[src/rtl/out_bcd_seq_if.sv]
// Output-stage bus: CPU OUT strobe and value in, BCD digits and status out.
interface out_bcd_seq_if #(parameter int DATA_W = 32);
  logic              out_en;
  logic [DATA_W-1:0] value;
  logic              busy;
  logic              valid;
  logic              overflow;
  logic [3:0]        mil;
  logic [3:0]        cent;
  logic [3:0]        dez;
  logic [3:0]        uni;

  modport master (output out_en, value,
                  input  busy, valid, overflow, mil, cent, dez, uni);
  modport slave  (input  out_en, value,
                  output busy, valid, overflow, mil, cent, dez, uni);
endinterface

[src/rtl/out_bcd_seq.sv]
// Sequential binary-to-BCD output stage: clamp to 4 digits, iterative double-dabble,
// commit digits once per conversion with a one-deep latest-wins request buffer.
module out_bcd_seq #(
  parameter int DATA_W  = 32,
  parameter int MAX_VAL = 9999,
  parameter int NBITS   = 14
) (
  input  logic          CLOCK_50,
  input  logic          reset,
  out_bcd_seq_if.slave  bus
);
  localparam int CW = $clog2(NBITS);
  localparam logic [CW-1:0] CNT_LAST = CW'(NBITS - 1);

  typedef enum logic [1:0] {IDLE, SHIFT, DONE} state_t;

  state_t            state, state_nxt;
  logic              out_en_q, strobe;
  logic              ld_ovf;
  logic [NBITS-1:0]  ld_val;
  logic [NBITS-1:0]  bin;
  logic [15:0]       acc, acc_adj;
  logic [CW-1:0]     cnt;
  logic              ovf_r;
  logic              pend, pend_ovf;
  logic [NBITS-1:0]  pend_val;
  logic              load_cur, load_pnd, shift_en, commit;
  logic              valid_r, overflow_r;
  logic [15:0]       digits;

  assign strobe = bus.out_en & ~out_en_q;
  assign ld_ovf = bus.value > DATA_W'(MAX_VAL);
  assign ld_val = ld_ovf ? NBITS'(MAX_VAL) : bus.value[NBITS-1:0];

  // Add-3 correction per BCD digit ahead of each shift.
  for (genvar i = 0; i < 4; i++) begin : g_adj
    assign acc_adj[4*i +: 4] = (acc[4*i +: 4] >= 4'd5) ? acc[4*i +: 4] + 4'd3
                                                        : acc[4*i +: 4];
  end

  always_comb begin
    state_nxt = state;
    load_cur  = 1'b0;
    load_pnd  = 1'b0;
    shift_en  = 1'b0;
    commit    = 1'b0;
    case (state)
      IDLE: if (strobe) begin
        load_cur  = 1'b1;
        state_nxt = SHIFT;
      end
      SHIFT: begin
        shift_en = 1'b1;
        if (cnt == CNT_LAST) state_nxt = DONE;
      end
      DONE: begin
        commit = 1'b1;
        if (strobe) begin
          load_cur  = 1'b1;
          state_nxt = SHIFT;
        end else if (pend) begin
          load_pnd  = 1'b1;
          state_nxt = SHIFT;
        end else begin
          state_nxt = IDLE;
        end
      end
      default: state_nxt = IDLE;
    endcase
  end

  always_ff @(posedge CLOCK_50) begin
    if (reset) begin
      state      <= IDLE;
      out_en_q   <= 1'b0;
      bin        <= '0;
      acc        <= '0;
      cnt        <= '0;
      ovf_r      <= 1'b0;
      pend       <= 1'b0;
      pend_val   <= '0;
      pend_ovf   <= 1'b0;
      valid_r    <= 1'b0;
      overflow_r <= 1'b0;
      digits     <= '0;
    end else begin
      state    <= state_nxt;
      out_en_q <= bus.out_en;
      valid_r  <= commit;
      if (load_cur) begin
        bin   <= ld_val;
        acc   <= '0;
        ovf_r <= ld_ovf;
        cnt   <= '0;
      end else if (load_pnd) begin
        bin   <= pend_val;
        acc   <= '0;
        ovf_r <= pend_ovf;
        cnt   <= '0;
      end else if (shift_en) begin
        {acc, bin} <= {acc_adj, bin} << 1;
        cnt        <= cnt + 1'b1;
      end
      if (commit) begin
        digits     <= acc;
        overflow_r <= ovf_r;
      end
      // A request arriving mid-conversion replaces any older pending one.
      if (state == SHIFT && strobe) begin
        pend     <= 1'b1;
        pend_val <= ld_val;
        pend_ovf <= ld_ovf;
      end else if (state == DONE) begin
        pend <= 1'b0;
      end
    end
  end

  assign bus.busy     = (state != IDLE);
  assign bus.valid    = valid_r;
  assign bus.overflow = overflow_r;
  assign bus.mil      = digits[15:12];
  assign bus.cent     = digits[11:8];
  assign bus.dez      = digits[7:4];
  assign bus.uni      = digits[3:0];
endmodule

[src/flat_wrapper.sv]
// flat-port wrapper written by rule: the top's interface ports become plain ports
module out_bcd_seq_flat 
#(
  parameter int DATA_W  = 32,
  parameter int MAX_VAL = 9999,
  parameter int NBITS   = 14
)
  (CLOCK_50, reset, bus_out_en, bus_value, bus_busy, bus_valid, bus_overflow, bus_mil, bus_cent, bus_dez, bus_uni);
  out_bcd_seq_if #(.DATA_W(DATA_W)) bus_i ();
  input  logic CLOCK_50;
  input  logic reset;
  input wire logic [$bits(bus_i.out_en)-1:0] bus_out_en;
  input wire logic [$bits(bus_i.value)-1:0] bus_value;
  output wire logic [$bits(bus_i.busy)-1:0] bus_busy;
  output wire logic [$bits(bus_i.valid)-1:0] bus_valid;
  output wire logic [$bits(bus_i.overflow)-1:0] bus_overflow;
  output wire logic [$bits(bus_i.mil)-1:0] bus_mil;
  output wire logic [$bits(bus_i.cent)-1:0] bus_cent;
  output wire logic [$bits(bus_i.dez)-1:0] bus_dez;
  output wire logic [$bits(bus_i.uni)-1:0] bus_uni;
  assign bus_i.out_en = bus_out_en;
  assign bus_i.value = bus_value;
  assign bus_busy = bus_i.busy;
  assign bus_valid = bus_i.valid;
  assign bus_overflow = bus_i.overflow;
  assign bus_mil = bus_i.mil;
  assign bus_cent = bus_i.cent;
  assign bus_dez = bus_i.dez;
  assign bus_uni = bus_i.uni;
  out_bcd_seq #(.DATA_W(DATA_W), .MAX_VAL(MAX_VAL), .NBITS(NBITS)) u_core (.CLOCK_50(CLOCK_50), .reset(reset), .bus(bus_i));
endmodule
[config.mk]
export PLATFORM = ihp-sg13g2
export DESIGN_NAME = out_bcd_seq_flat
export DESIGN_NICKNAME = d
export VERILOG_FILES = /design/src/rtl/out_bcd_seq_if.sv /design/src/rtl/out_bcd_seq.sv /design/src/flat_wrapper.sv
export SDC_FILE = /design/constraint.sdc
export NUM_CORES = 1
export LEC_CHECK = 0
export BUFFER_PORTS_ARGS = -buffer_cell sg13g2_buf_2
export CAP_MARGIN = 20
export CORE_ASPECT_RATIO = 0.5
export CORE_MARGIN = 22
export CORE_UTILIZATION = 45
export CTS_BUF_LIST = sg13g2_buf_4 sg13g2_buf_8 sg13g2_buf_16
export DETAILED_ROUTE_END_ITERATION = 16
export GPL_TIMING_DRIVEN = 0
export PLACE_DENSITY = 0.67
export SYNTH_ARGS = -nofsm -noshare
export SYNTH_HDL_FRONTEND = slang
export SYNTH_SLANG_ARGS = --single-unit
[constraint.sdc]
create_clock -name CLOCK_50 -period 1.2 [get_ports CLOCK_50]
set_input_delay 0.06 -clock CLOCK_50 [delete_from_list [all_inputs] [get_ports CLOCK_50]]
set_output_delay 0.06 -clock CLOCK_50 [all_outputs]
set_load 0.1 [all_outputs]
==> impl_results.md, run 1 <==
- Outcome: complete, but fails checks
- Failing checks: max-fanout violations
- CTS Buf Count: 17
- Worst Hold Class: in -> reg
- Final net count: 629
- Rel. slew slack: between 90 and 100%
- Simple-Gate Fraction of Synth Area: between 10% and 20%
- Post-DP HPWL: between 10000 and 15000 um
- CTS sink cnt: 72
- Clock power frac: between 40 and 50%
- # rows: 22
- Initial DRC count: 145
- Seq cells post-synth: 72
- R2R setup slack: between 60 and 70 ps
- CP Capture Type: flop
- WL/cell: approximately 23 um
- Sw Ratio: approximately 17%
- Clk buf depth: 2
- Post-synthesis mux area share: 0%
- Post-route DRC: 0
- First-pass GRT wire length: roughly 22000 um
- Post-Route Utilization: between 60 and 70%
- CP required: 1370 ps
- DRT Wirelength: approximately 14000 um
- Number of I/O port buffers: between 50 and 60
- CTS tree: built
- Largest net degree at the start of global routing: 17
- RSZ-0062 raised after global routing: true
- Die area: between 20000 and 30000 sq um
- First-pass iteration count of the detailed router: 4
- Placer congestion estimate: ~0.56
- Crit share post-route: about 95%
- Static Leakage: 375 nW
- # fillers: slightly above 700
- Via count: 3343
- Routed length on Metal4: 367 um
- Switch Pwr: about 1.1 mW
- Die Ht: 128 um
- Max-cap violation count: 0
- P_int: ~5.6 mW
- Final hold viol count: 0
- Synthesis warning total: 1
- Share of layout cells above drive strength 1: roughly 19%
- Final Cell Area: 8920 sq um
- Worst vdd ir: 16800 uV
- Max-slew violation count: 0
- Worst R2R Path Depth: 8
- Seq/Total Area, Yosys: 55.2%
- Combinational family with the most area after synthesis: compound AO/OA/AOI/OAI gates
- Count of cell types in the netlist: 25
- Synth Area per Inst: between 15 and 20 sq um
- Area delta synth->final: 39.4%
- Metal2 WL: roughly 7400 um
- Commonest cells after routing, fill and taps aside: tiehi (72), dfrbpq_1 (70), buf_2 (66)
- Crit path DAT: approximately 1300 ps
- Antenna cells: 0
- Worst-path clk slew: approximately 30 ps
- Vias per std cell: between 5 and 6
- Startpoint types: flop
- Worst-Skew Late Latency: just under 300 ps
- Vias in the first global route: 3332
- Placement Cell Area: around 7600 sq um
- Xor and xnor area share after synthesis: 1.59%
- Synthesized area: 6400 sq um
- PwrDens: roughly 750 nW/um^2
- Worst Path Max Fanout: 8
- Flop pwr share: 51.0%
- Core area: roughly 14000 sq um
- Fmax: around 880 MHz
- Compound-Gate Fraction of Synth Area: a little under a fifth
- Root Driver: buf_8
- Final ANT Viol Nets: 0
- All-Layer GR Usage: between 7 and 8%
- Worst-Margin Slew: about 220 ps
- Number of antenna violations at the first check in global routing: 0
- Total grt overflow: 0
- Min cycle time layout: 1130 ps
- H-tree level count: 4
- Metal3 routed WL: 6310 um
- Dominant synthesized flop cell: dfrbpq_1
- Pins over their fanout limit: 1
- Initial Util: 45.6%
- Hold-critical path depth: 4
- Clock skew: between 3 and 4 ps
- WS Path Type: reg -> reg
- N_taps: 0
- Combinational share of power: 6.6%
- Commonest non-fill, non-tap cell in the layout: tiehi
- Top Ports: 54
- Mapped Cells: 397
- Final setup vio count: 0
- Die X: approximately 210 um
-- metrics by stage --
step                TNS (ps)  hold slack [ps]  setup WS (ps)  std cells  power, mW
detailed placement    -15950              228           -462        545       3.79
CTS                        0             78.7         0.0756        592       6.68
global placement       -5340              225           -219        520       3.76
finish                     0             80.8           65.5        600       6.69
global route           -13.5             95.7          -8.09        600       6.87
floorplan                  0              150            137        468       3.64
-- registers in the layout (all words and copies together), names as in the netlist --
register / count
u_core.state: 2
u_core.bin: 14
u_core.pend_ovf: 1
u_core.bus.valid: 1
u_core.acc: 16
u_core.pend: 1
u_core.ovf_r: 1
u_core.out_en_q: 1
u_core.cnt: 4
u_core.bus.overflow: 1
u_core.pend_val: 14
u_core.digits: 16
-- area by class of cell --
type	instances	area, sq um	area share, %
tie cells	72	523	5.86
clock buffers	17	749	8.40
multi-input cells	272	2570	28.8
clock inverters	8	43.5	0.488
repair buffers	109	1170	13.1
inverters	27	147	1.65
plain buffers	23	183	2.06
flip-flops and latches	72	3530	39.6
-- synth_stat cells, drive strengths merged, types with 2 or more instances --
library cell	number	area [sq um]
dfrbpq	72	3530
a21oi	60	544
nand2	50	363
o21ai	34	308
nor2	33	240
inv	27	147
buf	25	189
nand3	19	172
a221oi	18	261
nor3	14	134
a22oi	8	86.8
nor4	6	87.1
or2	6	54.4
nand2b	5	45.4
nand4	4	43.5
nor2b	4	36.3
xnor2	4	58.1
xor2	3	43.5
and3	2	25.4
-- routing by layer --
metal   global-route usage, %  vias up  share of wire, %
Metal1                      -     1780                 -
Metal5                      0        -             0.078
Metal3                   11.4       89                45
Metal2                   18.1     1472                52
Metal4                 0.0171        2               2.6
-- kinds of logic after synthesis --
family,count (synthesis)
and+or+nand+nor,144
AOI/OAI and AO/OA,121
DFF,72
buffers and inverters,52
xor gates and xnor gates,7
other,1
-- final timing paths --
path                                       from                            end
hold / removal                            reset     u_core.bin[3]$_SDFFE_PP0P_
setup reg to reg   u_core.state[0]$_SDFFE_PP0P_    u_core.acc[15]$_SDFFE_PP0P_
setup / recovery   u_core.state[0]$_SDFFE_PP0P_    u_core.acc[15]$_SDFFE_PP0P_
hold reg to reg   u_core.digits[4]$_SDFFE_PP0P_  u_core.digits[4]$_SDFFE_PP0P_
-- power groups by stage --
stage               Clock (mW)  Combinational, mW  Sequential, mW
floorplan                    0              0.213            3.43
global placement             0              0.320            3.44
detailed placement           0              0.350            3.44
CTS                       2.86              0.406            3.41
global route              2.97              0.483            3.42
finish                    2.84              0.439            3.41
-- timing repair --
action,4_1_cts,5_1_grt
pin swaps,3,5
endpoints found under the hold margin,28,0
setup buffers,8,9
endpoints found under the setup margin,60,55
gates resized for setup,32,21
hold buffers,15,0
-- critical path, stage by stage (launching register included) --
cell and delay, ps:
dfrbpq_2 190, buf_8 80, nor2b_2 120, buf_2 130
buf_8 100, buf_1 90, buf_4 130, nand3_1 90
a21oi_1 90
(Power assumes the default switching activity.)
==> inputs of run 2 (changes only) <==
SETUP_SLACK_MARGIN = 0.4   (was unset)
==> run 2 against run 1 <==
Against the previous run:
- the run ends with max-fanout violations, negative setup slack unresolved
- final cell count is 6.0% higher
- maximum frequency decreased by 8.7%
- largest power group unchanged
- core utilization rose by 11 points
- die area unchanged
- critical path depth is 2 higher
==> impl_results.md, run 2 (synthesized netlist as in run 1, its figures left out) <==
- Outcome: complete, but fails checks (unchanged)
- Failing checks: max-fanout violations, negative setup slack (was max-fanout violations)
- Top Ports: 54 (unchanged)
- Die X: 213 um (unchanged)
- Critical path's most frequent cell: buf_8 (unchanged)
- Vias in the first global route: 3652 (was 3332)
- Worst Path Max Fanout: 8 (unchanged)
- Fin Hold WS: 101 ps (was 80.8 ps)
- Slowest CP cell: dfrbpq_2 (unchanged)
- Metal2 WL: 8580 um (was 7380 um)
- Final ANT Viol Nets: 0 (unchanged)
- Placement Cell Area: 7760 sq um (was 7560 sq um)
- Post-DP HPWL: 10200 um (was 10300 um)
- Initial DRC count: 181 (was 145)
- DRT Wirelength: 16000 um (was 14100 um)
- Startpoint types: flop (unchanged)
- Max-cap violation count: 0 (unchanged)
- Final Cell Area: 10400 sq um (was 8920 sq um)
- Register area: 3530 sq um (unchanged)
- Worst-Margin Slew: 249 ps (was 224 ps)
- Number of antenna violations at the first check in global routing: 0 (unchanged)
- All-Layer GR Usage: 8.02% (was 7.16%)
- CP required: 1360 ps (was 1370 ps)
- Crit-path cells: buf_8, nor2b_1, buf_2, buf_8, nand3_1, buf_2, buf_8, buf_16, o21ai_1, a221oi_1 (was buf_8, nor2b_2, buf_2, buf_8, buf_1, buf_4, nand3_1, a21oi_1)
- Die area: 27300 sq um (unchanged)
- Rel. slew slack: 90.1% (was 91.1%)
- PwrDens: 666 nW/um^2 (was 750 nW/um^2)
- Total grt overflow: 0 (unchanged)
- Via count: 3558 (was 3343)
- WL/cell: 25.2 um (was 23.4 um)
- Worst-path clk slew: 30 ps (about the same)
- Routed length on Metal4: 882 um (was 367 um)
- Post-route setup TNS: -114 ps (was 0 ps)
- Post-route DRC: 0 (unchanged)
- Core area: 14000 sq um (unchanged)
- Final net count: 665 (was 629)
- Vias per std cell: 5.59 (was 5.57)
- # rows: 22 (unchanged)
- H-tree level count: 4 (unchanged)
- Worst vdd ir: 8540 uV (was 16800 uV)
- First-pass iteration count of the detailed router: 4 (unchanged)
- Crit path DAT: 1410 ps (was 1310 ps)
- Root Driver: buf_8 (unchanged)
- Pins over their fanout limit: 1 (unchanged)
- Die Ht: 128 um (unchanged)
- Initial Util: 45.6% (unchanged)
- N_taps: 0 (unchanged)
- CP peak stage delay: 200 ps (was 190 ps)
- Commonest non-fill, non-tap cell in the layout: tiehi (unchanged)
- CTS tree: built (unchanged)
- Antenna cells: 0 (unchanged)
- Top Family by Delay on Critical Path: buffers and inverters (unchanged)
- CP Capture Type: flop (unchanged)
- CTS sink cnt: 72 (unchanged)
- Final setup vio count: 6 (was 0)
- Min cycle time layout: 1240 ps (was 1130 ps)
- Fmax: 805 MHz (was 881 MHz)
- CTS Buf Count: 17 (unchanged)
- WS Path Type: reg -> reg (unchanged)
- Area delta synth->final: 62.4% (was 39.4%)
- Max-slew violation count: 0 (unchanged)
- Worst-Skew Late Latency: 300 ps (was 290 ps)
- Footprint of the multi-input gates: 2910 sq um (was 2570 sq um)
- Clk buf depth: 2 (unchanged)
- Worst Hold Class: in -> reg (unchanged)
- Worst path bufs/invs: 6 (was 5)
- Share of layout cells above drive strength 1: 33.6% (was 18.5%)
- Clock skew: 5.83 ps (was 3.35 ps)
- Placer congestion estimate: 0.478 (was 0.559)
- Number of I/O port buffers: 52 (unchanged)
- Crit share post-route: 104% (was 94.5%)
- Commonest cells after routing, fill and taps aside: tiehi (72), dfrbpq_1 (70), buf_2 (52) (was tiehi (72), dfrbpq_1 (70), buf_2 (66))
- Final Worst Setup Slack: -42.1 ps (was 65.5 ps)
- Largest registers: u_core.acc (16), u_core.digits (16) (unchanged)
- Metal3 routed WL: 6530 um (was 6310 um)
- Largest net degree at the start of global routing: 17 (unchanged)
- Static Leakage: 324 nW (was 375 nW)
- # fillers: 590 (was 719)
- RSZ-0062 raised after global routing: true (unchanged)
- First-pass GRT wire length: 24400 um (was 22000 um)
- Final hold viol count: 0 (unchanged)
## run 2: changes by cell type in the layout (fill, tap and decap cells not counted), sizes merged
cell,change
buf,+36
## run 2: path summary, 6_finish.rpt
check | slack [ps] | to | from | cells after the start
setup / recovery | -40 | u_core.bin[7]$_SDFFE_PP0P_ | u_core.state[0]$_SDFFE_PP0P_ | 10
hold / removal | 100 | u_core.bin[3]$_SDFFE_PP0P_ | reset | 4
setup reg to reg | -40 | u_core.bin[7]$_SDFFE_PP0P_ | u_core.state[0]$_SDFFE_PP0P_ | 10
hold reg to reg | 300 | u_core.digits[3]$_SDFFE_PP0P_ | u_core.digits[3]$_SDFFE_PP0P_ | 2
## run 2: layer usage
layer | up-vias | part of all wire (%) | track usage (%)
Metal2 | 1570 | 54 | 21.1
Metal3 | 136 | 41 | 12.0
Metal5 | - | 0.038 | 0
Metal4 | 2 | 5.5 | 0.273
Metal1 | 1850 | - | -
## run 2: cell type report
cell class,instances,share of cell area (%)
Clock inverter,8,0.419
Sequential cell,72,34.0
Tie cell,72,5.03
Clock buffer,17,7.21
Inverter,27,1.41
Multi-Input combinational cell,272,28.0
Timing Repair Buffer,143,19.9
Buffer,25,4.02
## run 2: per-stage QoR
step                utilization [%]  worst slack (ps)  power, mW  std cells
global placement               54.1              36.1       3.79        520
CTS                            71.6              60.0       6.90        627
floorplan                         -               250       3.67        468
finish                         74.1             -42.1       6.91        636
global route                   74.1             -74.8       7.11        636
detailed placement             55.4              -399       3.82        545
## run 2: power by group
part,switching (mW),total [mW],internal [mW]
registers,0.0431,3.41,3.37
clock network,0.861,2.87,2.01
logic,0.312,0.626,0.314
## run 2: worst reg2reg max path: stages (launching register included)
cell and delay [ps]:
dfrbpq_2 200, buf_8 80, nor2b_1 50, buf_2 90, buf_8 70, nand3_1 100
buf_2 140, buf_8 90, buf_16 70, o21ai_1 110, a221oi_1 100
## run 2: what timing repair did
action	in CTS	in global routing
hold buffers	15	0
gates resized for setup	134	49
pin swaps	39	25
setup endpoints to repair	72	89
setup buffers	42	9
endpoints found under the hold margin	28	0
==> inputs of run 3 (changes only) <==
HOLD_SLACK_MARGIN = 0.15   (was unset)
==> run 3 against run 2 <==
Against the previous run:
- the flow finishes with violations (max-fanout violations)
- wire length decreased by 1.4%
- core utilization decreased by 0.35 points
- via count decreased by 1.2%
- critical endpoint is now u_core.acc[1]$_SDFFE_PP0P_
- largest power group unchanged
- highest routed layer is now Metal4
==> impl_results.md, run 3 (synthesized netlist as in run 1, its figures left out) <==
- Max-cap violation count: 0 (unchanged)
- Initial Util: 45.6% (unchanged)
- Die area: 27300 sq um (unchanged)
- CP Capture Type: flop (unchanged)
- Static Leakage: 328 nW (was 324 nW)
- Crit share post-route: 97.5% (was 104%)
- CP required: 1360 ps (about the same)
- Initial DRC count: 199 (was 181)
- Final ANT Viol Nets: 0 (unchanged)
- Pins over their fanout limit: 1 (unchanged)
- Clk buf depth: 2 (unchanged)
- Number of I/O port buffers: 52 (unchanged)
- Final hold viol count: 0 (unchanged)
- Number of antenna violations at the first check in global routing: 0 (unchanged)
- Post-DP HPWL: 10200 um (unchanged)
- Total grt overflow: 0 (unchanged)
- Clock skew: 3.41 ps (was 5.83 ps)
- Post-route DRC: 0 (unchanged)
- Failing checks: max-fanout violations (was max-fanout violations, negative setup slack)
- H-tree level count: 4 (unchanged)
- Switch Pwr: 1.21 mW (was 1.22 mW)
- Via count: 3515 (was 3558)
- Startpoint types: flop (unchanged)
- Clock power frac: 41.5% (was 41.6%)
- Sw Ratio: 17.5% (was 17.6%)
- # fillers: 589 (was 590)
- DRT Wirelength: 15800 um (was 16000 um)
- Min cycle time layout: 1170 ps (was 1240 ps)
- CTS tree: built (unchanged)
- Die Ht: 128 um (unchanged)
- Final Worst Setup Slack: 30.1 ps (was -42.1 ps)
- All-Layer GR Usage: 8.07% (was 8.02%)
- Worst-Margin Slew: 236 ps (was 249 ps)
- Crit path DAT: 1330 ps (was 1410 ps)
- Rel. slew slack: 90.6% (was 90.1%)
- PwrDens: 668 nW/um^2 (was 666 nW/um^2)
- Vias in the first global route: 3678 (was 3652)
- WL/cell: 24.8 um (was 25.2 um)
- Placer congestion estimate: 0.478 (unchanged)
- RSZ-0062 raised after global routing: true (unchanged)
- Worst Path Max Fanout: 8 (unchanged)
- Max-slew violation count: 0 (unchanged)
- Antenna cells: 0 (unchanged)
- R2R setup slack: 30 ps (was -40 ps)
- CTS Buf Count: 17 (unchanged)
- Share of layout cells above drive strength 1: 32.7% (was 33.6%)
- P_int: 5.70 mW (about the same)
- Core area: 14000 sq um (unchanged)
- Fin cells: 636 (unchanged)
- Largest registers: u_core.acc (16), u_core.digits (16) (unchanged)
- Commonest non-fill, non-tap cell in the layout: tiehi (unchanged)
- CTS sink cnt: 72 (unchanged)
- Worst-path clk slew: 30 ps (about the same)
- Routed length on Metal4: 782 um (was 882 um)
- Die X: 213 um (unchanged)
- Outcome: complete, but fails checks (unchanged)
- First-pass GRT wire length: 24500 um (was 24400 um)
- # rows: 22 (unchanged)
- Top Ports: 54 (unchanged)
- Worst vdd ir: 8020 uV (was 8540 uV)
- Flop pwr share: 49.4% (about the same)
- Cts hold-fix bufs: 18 (was 15)
- Area delta synth->final: 61.6% (was 62.4%)
- Metal2 WL: 8550 um (was 8580 um)
- Vias per std cell: 5.53 (was 5.59)
- First-pass iteration count of the detailed router: 4 (unchanged)
- Dpl cells: 545 (unchanged)
- Final net count: 665 (unchanged)
- Largest net degree at the start of global routing: 17 (unchanged)
- WS Path Type: reg -> reg (unchanged)
- Fmax: 855 MHz (was 805 MHz)
- Root Driver: buf_8 (unchanged)
- Worst-Skew Late Latency: 300 ps (about the same)
- Final setup vio count: 0 (was 6)
- Post-Route Utilization: 73.8% (was 74.1%)
- Worst Hold Class: in -> reg (unchanged)
- Commonest cells after routing, fill and taps aside: tiehi (72), dfrbpq_1 (70), buf_2 (56) (was tiehi (72), dfrbpq_1 (70), buf_2 (52))
- Combinational share of power: 9.1% (about the same)
- N_taps: 0 (unchanged)
- Pre-CTS setup slack: -399 ps (unchanged)
- Metal3 routed WL: 6450 um (was 6530 um)
- Top layer reached by signal wires: Metal4 (was Metal5)
- Tot Pwr: 6.91 mW (about the same)
[run 3: cell types whose count changed in the layout (fill, tap and decap cells not counted), sizes merged]
cell,delta
buf,-3
dlygate4sd3,+3
[run 3: final timing paths]
check                           cells past startpoint                          start                                to
worst max-delay path                               10   u_core.state[0]$_SDFFE_PP0P_        u_core.acc[1]$_SDFFE_PP0P_
worst min-delay path                                5                  bus_value[31]  u_core.pend_val[13]$_SDFFE_PP0P_
worst max register to register                     10   u_core.state[0]$_SDFFE_PP0P_        u_core.acc[1]$_SDFFE_PP0P_
worst min register to register                      2  u_core.digits[4]$_SDFFE_PP0P_     u_core.digits[4]$_SDFFE_PP0P_
[run 3: timing repair]
action | CTS | global route
endpoints found under the hold margin | 30 | 3
setup buffers | 42 | 6
setup endpoints to repair | 72 | 84
gates resized for setup | 134 | 37
pin swaps | 39 | 20
[run 3: layout make-up]
type                    instances  area (sq um)  area share [%]
tie cells                      72           523            5.05
repair buffers                143          2040            19.8
clock inverters                 8          43.5           0.421
clock buffers                  17           749            7.25
plain buffers                  25           417            4.04
inverters                      27           147            1.42
flip-flops and latches         72          3530            34.2
multi-input cells             272          2880            27.9
[run 3: power groups by stage]
stage	logic (mW)	clock network (mW)	registers [mW]
finish	0.626	2.87	3.41
global route	0.676	3.02	3.42
CTS	0.580	2.91	3.41
detailed placement	0.379	0	3.44
global placement	0.350	0	3.44
floorplan	0.240	0	3.43
[run 3: routing by layer]
layer	global-route usage [%]	up-vias
Metal1	-	1845
Metal2	21.1	1545
Metal3	12.1	125
Metal4	0.392	0
Metal5	0	-
[run 3: critical path, stage by stage, from the launching register on]
cell and delay [ps]:
dfrbpq_2 200, buf_8 80, nor2b_1 30, buf_2 80, buf_8 70, nand3_1 30
buf_2 110, nand3_1 130, buf_4 130, buf_16 80, a21oi_1 80
[run 3: metrics by stage]
step | hold slack (ps) | instance area [sq um] | TNS [ps]
finish | 146 | 10300 | 0
global placement | 225 | 7580 | 0
CTS | 129 | 10100 | 0
detailed placement | 231 | 7760 | -11590
floorplan | 150 | 7100 | 0
global route | 143 | 10300 | -60.6
